**src/rtl/vga_timing_gen.sv**
```systemverilog
// vga_timing_gen: pixel/line counters with registered sync, blank and
// data-enable outputs, line/frame start pulses and a completed-frame counter.
// All decoded outputs are computed from the next-state counts so they are
// registered in the same cycle as the counts they describe.
module vga_timing_gen #(
   parameter int H_VISIBLE = 640,
   parameter int H_FRONT   = 16,
   parameter int H_SYNC    = 96,
   parameter int H_BACK    = 48,
   parameter int V_VISIBLE = 480,
   parameter int V_FRONT   = 10,
   parameter int V_SYNC    = 2,
   parameter int V_BACK    = 33,
   parameter bit H_POL     = 1'b0,
   parameter bit V_POL     = 1'b0,
   parameter int CW        = 11,
   parameter int FW        = 8
) (
   input  logic          clk,
   input  logic          reset,
   input  logic          pix_en,
   input  logic          restart,
   output logic [CW-1:0] h_count,
   output logic [CW-1:0] v_count,
   output logic          hsync,
   output logic          vsync,
   output logic          hblank,
   output logic          vblank,
   output logic          de,
   output logic          line_start,
   output logic          frame_start,
   output logic [FW-1:0] frame_count
);

   localparam int H_TOTAL = H_VISIBLE + H_FRONT + H_SYNC + H_BACK;
   localparam int V_TOTAL = V_VISIBLE + V_FRONT + V_SYNC + V_BACK;

   // Window bounds held as 32-bit values so an end bound equal to 2^CW
   // (sync running to the last column) does not alias to zero.
   localparam logic [31:0] H_LAST   = 32'(H_TOTAL - 1);
   localparam logic [31:0] V_LAST   = 32'(V_TOTAL - 1);
   localparam logic [31:0] H_VIS    = 32'(H_VISIBLE);
   localparam logic [31:0] V_VIS    = 32'(V_VISIBLE);
   localparam logic [31:0] HS_START = 32'(H_VISIBLE + H_FRONT);
   localparam logic [31:0] HS_END   = 32'(H_VISIBLE + H_FRONT + H_SYNC);
   localparam logic [31:0] VS_START = 32'(V_VISIBLE + V_FRONT);
   localparam logic [31:0] VS_END   = 32'(V_VISIBLE + V_FRONT + V_SYNC);

   if (longint'(H_TOTAL) > (longint'(1) << CW)) begin : g_h_total_chk
      $error("vga_timing_gen: H_TOTAL does not fit in CW bits");
   end
   if (longint'(V_TOTAL) > (longint'(1) << CW)) begin : g_v_total_chk
      $error("vga_timing_gen: V_TOTAL does not fit in CW bits");
   end

   logic [CW-1:0] h_q, h_d;
   logic [CW-1:0] v_q, v_d;
   logic [FW-1:0] fc_q, fc_d;
   logic          restart_q;
   logic          hsync_q, hsync_d;
   logic          vsync_q, vsync_d;
   logic          hblank_q, hblank_d;
   logic          vblank_q, vblank_d;
   logic          de_q, de_d;
   logic          ls_q, ls_d;
   logic          fs_q, fs_d;
   logic          restart_first;
   logic          h_end, v_end;
   logic [31:0]   h_nx, v_nx;

   // Next-state counters, pulses and decodes of the next counts.
   always_comb begin
      h_end         = (32'(h_q) == H_LAST);
      v_end         = (32'(v_q) == V_LAST);
      restart_first = restart & ~restart_q;
      h_d  = h_q;
      v_d  = v_q;
      fc_d = fc_q;
      ls_d = 1'b0;
      fs_d = 1'b0;
      if (restart) begin
         // Restart wins over pix_en; only its first cycle emits pulses.
         h_d  = '0;
         v_d  = '0;
         ls_d = restart_first;
         fs_d = restart_first;
      end else if (pix_en) begin
         if (h_end) begin
            h_d  = '0;
            ls_d = 1'b1;
            if (v_end) begin
               v_d  = '0;
               fc_d = fc_q + FW'(1);
               fs_d = 1'b1;
            end else begin
               v_d = v_q + CW'(1);
            end
         end else begin
            h_d = h_q + CW'(1);
         end
      end
      h_nx     = 32'(h_d);
      v_nx     = 32'(v_d);
      hsync_d  = ((h_nx >= HS_START) && (h_nx < HS_END)) ? H_POL : ~H_POL;
      vsync_d  = ((v_nx >= VS_START) && (v_nx < VS_END)) ? V_POL : ~V_POL;
      hblank_d = (h_nx >= H_VIS);
      vblank_d = (v_nx >= V_VIS);
      de_d     = ~hblank_d & ~vblank_d;
   end

   // State and registered outputs; reset forces the (0,0) idle picture.
   always_ff @(posedge clk or posedge reset) begin
      if (reset) begin
         h_q       <= '0;
         v_q       <= '0;
         fc_q      <= '0;
         restart_q <= 1'b0;
         hsync_q   <= ~H_POL;
         vsync_q   <= ~V_POL;
         hblank_q  <= 1'b0;
         vblank_q  <= 1'b0;
         de_q      <= 1'b1;
         ls_q      <= 1'b0;
         fs_q      <= 1'b0;
      end else begin
         h_q       <= h_d;
         v_q       <= v_d;
         fc_q      <= fc_d;
         restart_q <= restart;
         hsync_q   <= hsync_d;
         vsync_q   <= vsync_d;
         hblank_q  <= hblank_d;
         vblank_q  <= vblank_d;
         de_q      <= de_d;
         ls_q      <= ls_d;
         fs_q      <= fs_d;
      end
   end

   assign h_count     = h_q;
   assign v_count     = v_q;
   assign hsync       = hsync_q;
   assign vsync       = vsync_q;
   assign hblank      = hblank_q;
   assign vblank      = vblank_q;
   assign de          = de_q;
   assign line_start  = ls_q;
   assign frame_start = fs_q;
   assign frame_count = fc_q;

endmodule
```
**config.mk**
```make
export PLATFORM = asap7
export DESIGN_NAME = vga_timing_gen
export DESIGN_NICKNAME = d
export VERILOG_FILES = /design/src/rtl/vga_timing_gen.sv
export SDC_FILE = /design/constraint.sdc
export NUM_CORES = 1
export LEC_CHECK = 0
export BUFFER_PORTS_ARGS = -buffer_cell BUFx2_ASAP7_75t_R
export CAP_MARGIN = 20
export CORE_ASPECT_RATIO = 0.9
export CORE_MARGIN = 1
export CORE_UTILIZATION = 40
export CORNER = WC
export CTS_CLUSTER_SIZE = 20
export DETAILED_ROUTE_END_ITERATION = 10
export SYNTH_ARGS = -nofsm -noshare
export SYNTH_HDL_FRONTEND = slang
export SYNTH_SLANG_ARGS = --single-unit
```
**constraint.sdc**
```tcl
# times in ps, capacitances in fF
create_clock -name clk -period 532 [get_ports clk]
set_input_delay 53.2 -clock clk [delete_from_list [all_inputs] [get_ports clk]]
set_output_delay 53.2 -clock clk [all_outputs]
set_load 5 [all_outputs]
```
# [Word-level counts from Yosys, hierarchy flattened]
# Cells that the tools add are included.
[totals] out_inout_bits=37 elab_cells=47 input_bits=4 register_bits=38
[op_classes] bitwise_logic=6 eq_ne=2 n_reduce_logical=3 n_addsub=3 magnitude_cmp=6 n_mux=16
[ops] cell="11-bit 2-to-1 mux" n=7
[ops] cell="11-bit by 1-bit adder with 11-bit output, second input constant" n=2
[ops] cell="11-bit by 10-bit equality test with 1-bit output, second input constant" n=2
[ops] cell="11-bit by 10-bit >= comparator with 1-bit output, second input constant" n=2
[ops] cell="11-bit by 9-bit >= comparator with 1-bit output, second input constant" n=2
[ops] cell="11-bit by 10-bit less-than comparator with 1-bit output, second input constant" n=1
[ops] cell="11-bit by 9-bit less-than comparator with 1-bit output, second input constant" n=1
[ops] cell="1-bit 2-to-1 mux" n=9
[ops] cell="8-bit by 1-bit adder with 8-bit output, second input constant" n=1
[ops] cell="1-bit inverter" n=4
[ops] cell="4-bit AND reduction" n=1
[ops] cell="1-bit bitwise AND" n=2
[ops] cell="1-bit logical AND" n=2

# [Logic depth before layout (Yosys ltp)]
# Gate-level depths: netlist of the first run.
[logic_depth] word_depth=8 mapped_depth=8

# [Worst setup path after synthesis of the first run]
# OpenSTA, ideal clock, no wires.
[synth_timing] kind="reg2reg" from="register v_q[1], in the netlist v_count[1]" to="register vsync_q, in the netlist vsync" required_ps=517.8 stages_incl_launch_ff=7 path_slack_ps=11.1 path_buffers=0 t_arrival_ps=506.7 setup_ps=14.2 cell_sequence="DFFASRHQNx1 OR5x1 OR2x2 OR4x2 XNOR2x1 OR4x1 OR4x2"
[synth_between] elab_chain_cells=8 word_cells_on_any_way=10 classes_between="add/sub: 1; order compare: 2; eq/ne: 1; mux: 5; reduce/logical: 1"
[synth_rtl] item="start, declared" line="57" rtl="logic [CW-1:0] v_q, v_d;"
[synth_rtl] item="start signal, assigned" line="127" rtl="v_q <= v_d;"
[synth_rtl] item="11-bit by 1-bit adder with 11-bit output or 11-bit by 10-bit equality test with 1-bit output (tied branches)" line="96, 74"
[synth_rtl] item="11-bit 2-to-1 mux" line="91" rtl="if (v_end) begin"
[synth_rtl] item="11-bit 2-to-1 mux" line="88" rtl="if (h_end) begin"
[synth_rtl] item="11-bit 2-to-1 mux *" line="87" rtl="end else if (pix_en) begin"
[synth_rtl] item="11-bit 2-to-1 mux *" line="81" rtl="if (restart) begin"
[synth_rtl] item="11-bit by 9-bit >= comparator with 1-bit output or 11-bit by 9-bit less-than comparator with 1-bit output (tied branches)" line="105" rtl="vsync_d = ((v_nx >= VS_START) && (v_nx < VS_END)) ? V_POL : ~V_POL;"
[synth_rtl] item="1-bit logical AND *" line="105"
[synth_rtl] item="1-bit 2-to-1 mux *" line="105"
[synth_rtl] item="named net vsync_d" line="61" rtl="logic vsync_q, vsync_d;"
[synth_rtl] item="end signal, assigned" line="119" rtl="vsync_q <= ~V_POL;"
[synth_rtl] item="end signal, assigned" line="131" rtl="vsync_q <= vsync_d;"
[synth_rtl] item="end, declared" line="61"
# The timed path passes the listed nets; every way through them passes the cells marked *.
# A chain may end at the register's enable or synchronous reset.

# [Final worst setup path of the first run]
[layout_timing] from="register h_q[4], in the netlist h_count[4]" to="register fc_q[5], in the netlist frame_count[5]"
[layout_between] elab_chain_cells=2
[layout_rtl] item="start, declared" line="56" rtl="logic [CW-1:0] h_q, h_d;"
[layout_rtl] item="start signal, assigned" line="114" rtl="h_q <= '0;"
[layout_rtl] item="start signal, assigned" line="126" rtl="h_q <= h_d;"
[layout_rtl] item="11-bit by 10-bit equality test with 1-bit output" line="73" rtl="h_end = (32'(h_q) == H_LAST);"
[layout_rtl] item="4-bit AND reduction (no line)"
[layout_rtl] item="end signal, assigned" line="116" rtl="fc_q <= '0;"
[layout_rtl] item="end signal, assigned" line="128" rtl="fc_q <= fc_d;"
[layout_rtl] item="end, declared" line="58" rtl="logic [FW-1:0] fc_q, fc_d;"
# Every way passes these cells.

==> results by group, run 1 <==
Floorplanning
  • Die X: ~11 um
  • Core Area: 73.9 um^2
  • Boundary Pins: 41
  • Row Count: 30
  • Initial Utilization: approximately two fifths
  • Die ar.: 114 um^2
  • DIE HEIGHT: 10.2 um

Logic synthesis
  • Post-synthesis adder-cell area fraction: 0%
  • XOR/XNOR Fraction of Synth Area: 8.69%
  • Largest family of logic cells by synthesized area: simple AND/OR/NAND/NOR gates
  • Mean Syn Cell Area: 0.141 um^2
  • Mapped Cells: 214
  • Post-synthesis simple-gate area fraction: ~28%
  • Flops & latches, synth: 38
  • Post-synthesis compound-gate area fraction: 7.29%
  • Yosys cell types: 30
  • Synth warn: 1
  • Register area share after synthesis: a little under half
  • Cell Area, Synth: 30.2 um^2

Clocking
  • Number of setup buffers added after CTS: 0
  • Reg clk slew, reported paths: ~54 ps
  • Latest clock arrival within the worst-skew pair: 80 ps
  • Clock Sinks: 38
  • CTS tree: built
  • Clock buffer count from CTS: 5
  • CTS root buffer: BUFx2
  • CTS max path bufs: 2
  • H-tree levels: 2

Drt
  • Drc violations: 0
  • Post-route ant nets: 0
  • DR WL/cell: 1.55 um
  • Pre-Repair DR Iteration Count: 3
  • Vias/cell: between 5 and 6
  • DR iter-0 viols: 39
  • Vias: between 2000 and 2500
  • Final WL: 580 um

Worst setup path
  • CP cell instances: OR4x1 -> OR3x2 -> OR2x2 -> OR5x1 -> OR3x1 -> XNOR2x2
  • Reg-to-Reg Start: h_count[4]$_DFF_PP0_
  • Worst setup path category: flop to flop
  • WP data required: 582 ps
  • Critical Path AT: 572 ps
  • Worst reg2reg path endpoint: frame_count[5]$_DFFE_PP0P_
  • Startpoint Class: flop
  • Crit end category: flop
  • CP max FO: 7
  • Reg2Reg Depth: 6
  • CP max stage delay: 102 ps
  • Reg2reg setup slack: between 9 and 10 ps
  • Crit-path slowest cell: OR5x1

Pwr
  • Total power: roughly 0.000087 W
  • Leakage: 432 nW
  • Power Density: between 2000 and 2500 nW/um^2
  • Peak VDD IR: 0.000728 V

Placed design
  • HPWL Detailed: 460 um
  • GPL Wtd Cong: 0.557
  • I/O Buffers: 40

GRT
  • Vias in the first global route: 2010
  • Gr ovfl total: 0
  • GRT Resource Usage Total: between 6 and 7%
  • First-pass GRT wire length: 934 um
  • Largest net degree at the start of global routing: 23

Worst hold path
  • Hold crit path type: input port to asynchronous set/reset pin

STA
  • Fmax: 1.91 GHz
  • Worst-Margin Slew: 190 ps
  • Clock Skew: 10.7 ps
  • Min Hold Slack: -0.498 ps
  • Rel. slew slack: 40.7%
  • Period minus WS final: 522 ps
  • Final setup fails: 0
  • Setup TNS Final: 0 ps
  • Final Max Tran Viols: 0
  • Final Hold Viols: 2
  • Tcrit/Tclk final: a little over nine tenths
  • RSZ-0062 raised after global routing: no

Flow run
  • Total of max-cap violations: 0

Finish
  • Antenna cell count: 0
  • Final nets: between 300 and 400
  • Area Overhead vs Synth: 26.3%
  • Share of cells above drive strength 1: between 30% and 40%

Outcome
  • Status: complete, but fails checks
  • Failing checks: hold timing
-- cell families after synthesis --
logic type      after synthesis
xor+xnor                     16
compound gates               19
simple gates                 89
flops                        38
buf+inv                      51
other cells                   1
-- worst max-delay path by stage --
stage,from,end,slack (ps),cells after the start
2_1_floorplan,v_count[1]$_DFF_PP0_,vsync$_DFF_PP1_,11,6
3_3_place_gp,h_count[3]$_DFF_PP0_,frame_count[5]$_DFFE_PP0P_,24,6
3_5_place_dp,h_count[3]$_DFF_PP0_,frame_count[5]$_DFFE_PP0P_,17,6
4_1_cts,h_count[3]$_DFF_PP0_,frame_count[5]$_DFFE_PP0P_,7,6
5_1_grt,h_count[3]$_DFF_PP0_,frame_count[5]$_DFFE_PP0P_,0.9,6
6_report,h_count[4]$_DFF_PP0_,frame_count[5]$_DFFE_PP0P_,10,6
-- registers in the layout, summed over array words and instances (netlist names) --
register	count
de	1
frame_count	8
frame_start	1
h_count	11
hblank	1
hsync	1
line_start	1
restart_q	1
v_count	11
vblank	1
vsync	1
-- repair_timing --
| action | in CTS | in global routing |
|---|---|---|
| hold buffers | 1 | 0 |
| resized for setup | 0 | 1 |
| hold endpoints to repair | 1 | 0 |
| setup endpoints to repair | 0 | 2 |
-- Yosys cell counts --
library cell	n	area (um^2)
AND2x2	14	1.22
AND3x1	12	1.05
AND4x1	4	0.408
AND4x2	1	0.117
AND5x1	1	0.117
AO21x1	6	0.525
AO32x1	1	0.117
AOI211x1	1	0.175
AOI21x1	1	0.117
BUFx2	6	0.437
BUFx6f	1	0.146
DFFASRHQNx1	38	14.4
INVx1	44	1.92
NAND2x1	13	1.14
NOR2x1	6	0.525
NOR3x1	1	0.160
OA211x2	1	0.117
OA31x2	1	0.219
OAI21x1	8	0.933
OR2x2	8	0.700
OR2x4	1	0.117
OR3x1	10	0.875
OR3x2	1	0.102
OR4x1	8	0.816
OR4x2	4	0.467
OR5x1	3	0.350
OR5x2	2	0.262
TIEHIx1	1	0.0437
XNOR2x1	4	0.700
XNOR2x2	12	1.92
-- placed cells by master, fill, tap and decap left out --
master and count:
AND4x1 4, OA211x2 1, OR5x1 3, OR3x1 9, XNOR2x2 12, AND2x2 14
OA31x2 1, AND4x2 1, NOR2x1 6, AND5x1 1, INVx2 1, BUFx8 1
BUFx2 68, NAND2x1 13, AO21x1 6, OR4x1 8, NOR3x1 1, OR2x2 8
AO32x1 1, TIEHIx1 38, AND3x1 12, AOI211x1 1, DFFASRHQNx1 38, OR3x2 2
XNOR2x1 4, AOI21x1 1, OAI21x1 8, OR4x2 4, OR2x4 1, INVx1 43
OR5x2 2
-- layer usage --
| metal | wire length [um] | track usage, % |
|---|---|---|
| M7 | 0 | 0 |
| M6 | 0 | 0 |
| M5 | 23 | 2.39 |
| M4 | 59 | 2.56 |
| M3 | 255 | 11.8 |
| M2 | 241 | 15.6 |
-- critical path: cells and delay by family (launching register included) --
kind,cells,cell delay [ps]
simple gates,5,346
xor+xnor,1,44
flops,1,102
-- layout make-up --
type                            instances  area, um^2
Clock buffer                            6       0.539
Fill cell                             431        35.8
Inverter                               44        1.94
Multi-Input combinational cell        124        13.3
Sequential cell                        38        14.4
Tap cell                               60        1.75
Tie cell                               38        1.66
Timing Repair Buffer                   63        4.59
-- report_power, final --
part           internal [W]   total, W  switching [W]
Clock             0.0000125  0.0000322      0.0000198
Combinational    0.00000355  0.0000118     0.00000789
Sequential        0.0000421  0.0000429    0.000000686
-- metrics by stage --
stage                     instances  worst slack, ps  instance area [um^2]  util [%]  hold slack, ps
after floorplan                 251             11.1                  31.8         -            34.3
after global placement          366             24.2                  37.5      50.8            81.4
after detailed placement        366             17.1                  37.5      50.8            81.3
after CTS                       373             7.43                  38.1      51.6           0.266
after global routing            373            0.861                  38.2      51.6            1.33
final                           373             9.52                  38.2      51.6          -0.498
Power figures use the tool's default switching activity.
==> run 2, diff against run 1 <==
- CORE_UTILIZATION: 40 -> 51
- PLACE_DENSITY: default -> 0.78
- RECOVER_POWER: default -> 25
==> run 2 against run 1 <==
Net effect:
- the run now ends clean
- clock power rose by 29%
- worst setup slack improved by 2.4 ps
- first-iteration DRC count fell by 5.1%
- power rose by 11%
- non-clock buffer count rose by 1
- critical path depth rose by 1
- register-to-register slack improved by 2 ps
- die area fell by 18%
- sequential share of layout area fell by 0.17 points
==> results by group, run 2 (synthesis results as in run 1) <==
Outcome
  • Status: completed

Floorplanning
  • Die X: 10.1 um (-9.4%)
  • Row Count: 26 (-13%)
  • DIE HEIGHT: 9.30 um (-9.2%)
  • Initial Utilization: 53.5% (+13 points)
  • Die ar.: 94.1 um^2 (-18%)
  • Core Area: 56.5 um^2 (-24%)
  • Boundary Pins: 41 (unchanged)

STA
  • Period minus WS final: 520 ps (-2.36 ps)
  • Tcrit/Tclk final: 97.8% (-0.44 points)
  • Final setup fails: 0 (unchanged)
  • Clock Skew: 8.23 ps (-2.45 ps)
  • Setup TNS Final: 0 ps (unchanged)
  • Final Hold Viols: 0 (-2)
  • Fmax: 1.92 GHz (+0.45%)
  • Final Max Tran Viols: 0 (unchanged)
  • RSZ-0062 raised after global routing: no
  • Worst-Margin Slew: 284 ps (+94.5 ps)
  • Rel. slew slack: 11.2% (-30 points)

Worst hold path
  • Hold crit path type: input port to flop

Drt
  • Post-route ant nets: 0 (unchanged)
  • Final WL: 572 um (-1.4%)
  • DR WL/cell: 1.55 um (about the same)
  • Vias: 2214 (+1.9%)
  • Drc violations: 0 (unchanged)
  • DR iter-0 viols: 37 (-5.1%)
  • Pre-Repair DR Iteration Count: 2 (-1)
  • Vias/cell: 6.02 (+3.3%)

Clocking
  • CTS max path bufs: 2 (unchanged)
  • Latest clock arrival within the worst-skew pair: 79 ps (about the same)
  • H-tree levels: 2 (unchanged)
  • Reg clk slew, reported paths: 56 ps (+2 ps)
  • CTS tree: built
  • Clock buffer count from CTS: 5 (unchanged)
  • Number of setup buffers added after CTS: 0 (unchanged)
  • Clock Sinks: 38 (unchanged)
  • Post-CTS Resized: 0 (unchanged)
  • CTS root buffer: BUFx2

GRT
  • Vias in the first global route: 2081 (+3.5%)
  • Largest net degree at the start of global routing: 22 (-4.3%)
  • Gr ovfl total: 0 (unchanged)
  • GRT Resource Usage Total: 7.58% (+1.0 points)
  • First-pass GRT wire length: 921 um (-1.4%)

Worst setup path
  • Startpoint Class: flop
  • Worst setup path category: flop to flop
  • WP data required: 609 ps (+27 ps)
  • CP cell instances: OR4x1 -> OR3x1 -> BUFx6f -> OA31x2 -> OR3x1 -> OR4x1 -> OR4x2
  • CP max stage delay: 105 ps (+3 ps)
  • Crit-path slowest cell: DFFASRHQNx1
  • Critical Path AT: 597 ps (+24 ps)
  • Crit end category: flop
  • CP max FO: 7 (unchanged)

Placed design
  • I/O Buffers: 40 (unchanged)
  • HPWL Detailed: 467 um (+1.5%)
  • Area after DPL: 37.4 um^2 (-0.43%)
  • GPL Wtd Cong: 0.583 (+4.7%)

Finish
  • Final instance area: 38.3 um^2 (+0.46%)
  • Most frequent cells in the layout: 68 x BUFx2, 44 x INVx1, 38 x DFFASRHQNx1, 38 x TIEHIx1, 14 x AND2x2
  • Antenna cell count: 0 (unchanged)
  • Commonest non-fill, non-tap cell in the layout: BUFx2
  • Final nets: 319 (+0.31%)
  • Area Overhead vs Synth: 26.9%
  • Share of cells above drive strength 1: 37.0% (about the same)
  • Layout fillers: 327 (-24%)

Pwr
  • Sequential share of power: 44.5% (-4.8 points)
  • Peak VDD IR: 0.000771 V (+5.9%)
  • Sw Ratio: 31.9% (-0.73 points)
  • Sw Pwr: 0.0000307 W (+8.3%)
  • Clock share of power: 43.1% (+6.0 points)
  • Power Density: 2510 nW/um^2 (+10%)
  • Comb power frac: 12.4% (-1.2 points)
  • Int Pwr: 0.0000651 W (+12%)
  • Leakage: 441 nW (+2.1%)

Flow run
  • Total of max-cap violations: 0 (unchanged)
run 2: cell types whose count changed in the layout (fill, tap and decap cells not counted):
cell | previous run | this run
INVx1 | 43 | 44
BUFx10 | 0 | 1
INVx2 | 1 | 0
OR3x1 | 9 | 10
INVx4 | 0 | 1
OR3x2 | 2 | 1
BUFx6f | 0 | 1
run 2: per-layer routing:
metal / routed length [um] / share of wire (%) / vias up / global-route usage (%)
M1: - / - / 848 / -
M2: 198 / 35 / 1190 / 16.7
M3: 280 / 49 / 151 / 15.0
M4: 70 / 12 / 25 / 2.81
M5: 22 / 3.8 / 0 / 2.52
M6: 0 / 0 / 0 / 0
M7: 0 / 0 / - / 0
run 2: final cells by class:
type	instances	area (um^2)	area share, %
multi-input cells	124	13.3	34.6
clock buffers	7	0.744	1.94
well taps	52	1.52	3.96
tie cells	38	1.66	4.34
flip-flops and latches	38	14.4	37.6
clock inverters	1	0.0875	0.228
inverters	44	1.92	5.02
repair buffers	64	4.74	12.4
run 2: worst paths after layout:
check / startpoint / end / slack [ps] / cells after the start
setup / recovery: h_count[2]$_DFF_PP0_ / vsync$_DFF_PP1_ / 12 / 7
hold / removal: restart / restart_q$_DFF_PP0_ / 12 / 2
setup reg to reg: h_count[2]$_DFF_PP0_ / vsync$_DFF_PP1_ / 12 / 7
hold reg to reg: frame_count[7]$_DFFE_PP0P_ / frame_count[7]$_DFFE_PP0P_ / 99 / 2
max in group asynchronous: reset / h_count[2]$_DFF_PP0_ / 279 / 4
min in group asynchronous: reset / hblank$_DFF_PP0_ / 64 / 3
run 2: power groups by stage:
| stage | clock network (W) | registers, W | logic [W] |
|---|---|---|---|
| final | 0.0000415 | 0.0000428 | 0.0000119 |
| after floorplan | 0 | 0.0000445 | 0.00000870 |
| after global routing | 0.0000435 | 0.0000429 | 0.0000126 |
| after detailed placement | 0 | 0.0000443 | 0.0000117 |
| after global placement | 0 | 0.0000442 | 0.0000117 |
| after CTS | 0.0000419 | 0.0000428 | 0.0000119 |
run 2: worst max-delay path, delay by kind of cell (launching register included):
kind	cells	cell delay, ps
simple gates	5	331
flops	1	105
buf+inv	1	45
compound gates	1	37
run 2: stage by stage:
stage / power, W / cells / hold slack [ps] / util (%) / setup slack, ps
3_3_place_gp: 0.0000559 / 358 / 80.7 / 66.2 / 23.8
3_5_place_dp: 0.0000560 / 358 / 79.7 / 66.2 / 16.7
6_report: 0.0000962 / 368 / 11.6 / 67.9 / 11.9
2_1_floorplan: 0.0000532 / 251 / 34.3 / - / 11.1
5_1_grt: 0.0000990 / 368 / 5.21 / 67.9 / 2.04
4_1_cts: 0.0000967 / 368 / 8.50 / 67.9 / 12.5
run 2: timing repair:
item	CTS	global route
hold buffers	2	0
setup endpoints to repair	0	0
hold endpoints to repair	18	0
==> run 3, diff against run 2 <==
- REMOVE_ABC_BUFFERS: default -> 1
==> run 3 against run 2 <==
Net effect:
- via count barely moved
- largest power group unchanged
- global-route usage barely moved
- count of clock-buffer cells in the layout did not move
- first-iteration DRC count rose by 8.1%
- clock skew rose by 2.8 ps
- critical endpoint is now frame_count[5]$_DFFE_PP0P_
- critical path type unchanged
==> results by group, run 3 (synthesis results as in run 1) <==
Outcome
  • Status: completed

Floorplanning
  • DIE HEIGHT: 9.30 um (unchanged)
  • Core Area: 56.5 um^2 (unchanged)
  • Boundary Pins: 41 (unchanged)
  • Initial Utilization: 53.5% (unchanged)
  • Die X: 10.1 um (unchanged)
  • Die ar.: 94.1 um^2 (unchanged)
  • Row Count: 26 (unchanged)

STA
  • Setup TNS Final: 0 ps (unchanged)
  • Tcrit/Tclk final: 97.8% (about the same)
  • RSZ-0062 raised after global routing: no
  • Min Hold Slack: 16.6 ps (+4.98 ps)
  • Final Hold Viols: 0 (unchanged)
  • Final setup fails: 0 (unchanged)
  • Period minus WS final: 520 ps (+0.103 ps)
  • Clock Skew: 11.0 ps (+2.79 ps)
  • Fmax: 1.92 GHz (about the same)
  • Final Max Tran Viols: 0 (unchanged)
  • Worst-Margin Slew: 302 ps (+17.5 ps)
  • Rel. slew slack: 5.72% (-5.5 points)

Drt
  • Final WL: 553 um (-3.3%)
  • DR iter-0 viols: 40 (+8.1%)
  • Post-route ant nets: 0 (unchanged)
  • Vias/cell: 5.99 (-0.50%)
  • Vias: 2215 (+0.045%)
  • M4 wire length: 61 um (-13%)
  • WL M3: 263 um (-6.1%)
  • WL M2: 205 um (+3.5%)
  • Pre-Repair DR Iteration Count: 2 (unchanged)
  • DR WL/cell: 1.49 um (-3.8%)
  • Drc violations: 0 (unchanged)

Clocking
  • H-tree levels: 2 (unchanged)
  • CTS root buffer: BUFx2
  • Clock buffer count from CTS: 5 (unchanged)
  • Reg clk slew, reported paths: 51 ps (-5 ps)
  • CTS max path bufs: 2 (unchanged)
  • Clock Sinks: 38 (unchanged)
  • Latest clock arrival within the worst-skew pair: 82 ps (+3 ps)
  • CTS tree: built

Finish
  • Final nets: 321 (+0.63%)
  • Most frequent cells in the layout: 71 x BUFx2, 44 x INVx1, 38 x DFFASRHQNx1, 38 x TIEHIx1, 14 x AND2x2
  • Area Overhead vs Synth: 26.9% (unchanged)
  • Antenna cell count: 0 (unchanged)
  • Final instance area: 38.3 um^2 (unchanged)
  • Commonest non-fill, non-tap cell in the layout: BUFx2
  • Share of cells above drive strength 1: 37.4% (+0.40 points)
  • Final Util: 67.9% (unchanged)
  • Post-Layout Cell Count: 370 (+0.54%)
  • Layout fillers: 304 (-7.0%)

Worst setup path
  • Crit end category: flop
  • CP max FO: 5 (-2)
  • WP data required: 585 ps (-23 ps)
  • Worst setup path category: flop to flop
  • Startpoint Class: flop
  • Critical Path AT: 574 ps (-23 ps)

Placed design
  • HPWL Detailed: 435 um (-6.8%)
  • I/O Buffers: 40 (unchanged)
  • Dpl cells: 359 (+0.28%)
  • Area after DPL: 37.4 um^2 (unchanged)
  • GPL Wtd Cong: 0.546 (-6.4%)

GRT
  • Gr ovfl total: 0 (unchanged)
  • First-pass GRT wire length: 907 um (-1.5%)
  • Vias in the first global route: 2093 (+0.58%)
  • GRT Resource Usage Total: 7.58% (about the same)
  • Largest net degree at the start of global routing: 23 (+4.5%)

Worst hold path
  • Hold crit path type: input port to flop

Pwr
  • Power Density: 2420 nW/um^2 (-3.6%)
  • Peak VDD IR: 0.000949 V (+23%)
  • Leakage: 440 nW (-0.28%)

Flow run
  • Total of max-cap violations: 0 (unchanged)
[run 3: cell types whose count changed in the layout (fill, tap and decap cells not counted)]
cell / previous run / this run
BUFx2: 68 / 71
BUFx3: 0 / 1
BUFx6f: 1 / 0
BUFx8: 1 / 0
INVx4: 1 / 0
INVx5: 0 / 1
[run 3: final timing paths]
path                                            start                          to  slack [ps]  cells past startpoint
min                                           restart         restart_q$_DFF_PP0_          17                      2
max in group asynchronous                       reset        v_count[0]$_DFF_PP0_         280                      4
max reg2reg                      h_count[4]$_DFF_PP0_  frame_count[5]$_DFFE_PP0P_          12                      6
min in group asynchronous                       reset        h_count[5]$_DFF_PP0_          65                      3
max                              h_count[4]$_DFF_PP0_  frame_count[5]$_DFFE_PP0P_          12                      6
min reg2reg                frame_count[7]$_DFFE_PP0P_  frame_count[7]$_DFFE_PP0P_          99                      2
[run 3: routing by layer]
metal	vias to the layer above	part of all wire (%)	GRT usage, %
M4	29	11	3.25
M2	1198	37	17.2
M5	0	4.0	2.65
M6	0	0	0
M3	137	48	14.3
M1	851	-	-
M7	-	0	0
[run 3: power breakdown]
group	leakage (nW)	total, W	internal, W	switching [W]
sequential	78.4	0.0000429	0.0000421	0.000000686
combinational	350	0.0000119	0.00000360	0.00000795
clock	11.7	0.0000380	0.0000161	0.0000219
total	440	0.0000927	0.0000618	0.0000305
[run 3: repair_timing]
action | 4_1_cts | 5_1_grt
endpoints found under the setup margin | 0 | 2
hold endpoints to repair | 17 | 0
hold buffers | 2 | 0
gates resized for setup | 0 | 1
setup buffers | 0 | 1
[run 3: critical path, stage by stage, from the launching register on]
cell and delay, ps:
DFFASRHQNx1 105, OR4x1 69, OR3x1 64, OR2x2 54
OR5x1 103, OR3x1 55, XNOR2x2 44
[run 3: area by class of cell]
class,count,area (um^2),area share (%)
repair buffers,66,4.83,12.6
tie cells,38,1.66,4.34
flip-flops and latches,38,14.4,37.6
clock inverters,1,0.102,0.266
inverters,44,1.92,5.02
clock buffers,7,0.642,1.67
multi-input cells,124,13.3,34.6
well taps,52,1.52,3.96
[run 3: per-stage QoR]
step                      setup WS [ps]  total power, W
after floorplan                   -25.9       0.0000527
after global placement             26.1       0.0000559
after detailed placement           24.0       0.0000559
after CTS                          8.85       0.0000933
after global routing               1.21       0.0000959
final                              11.8       0.0000927
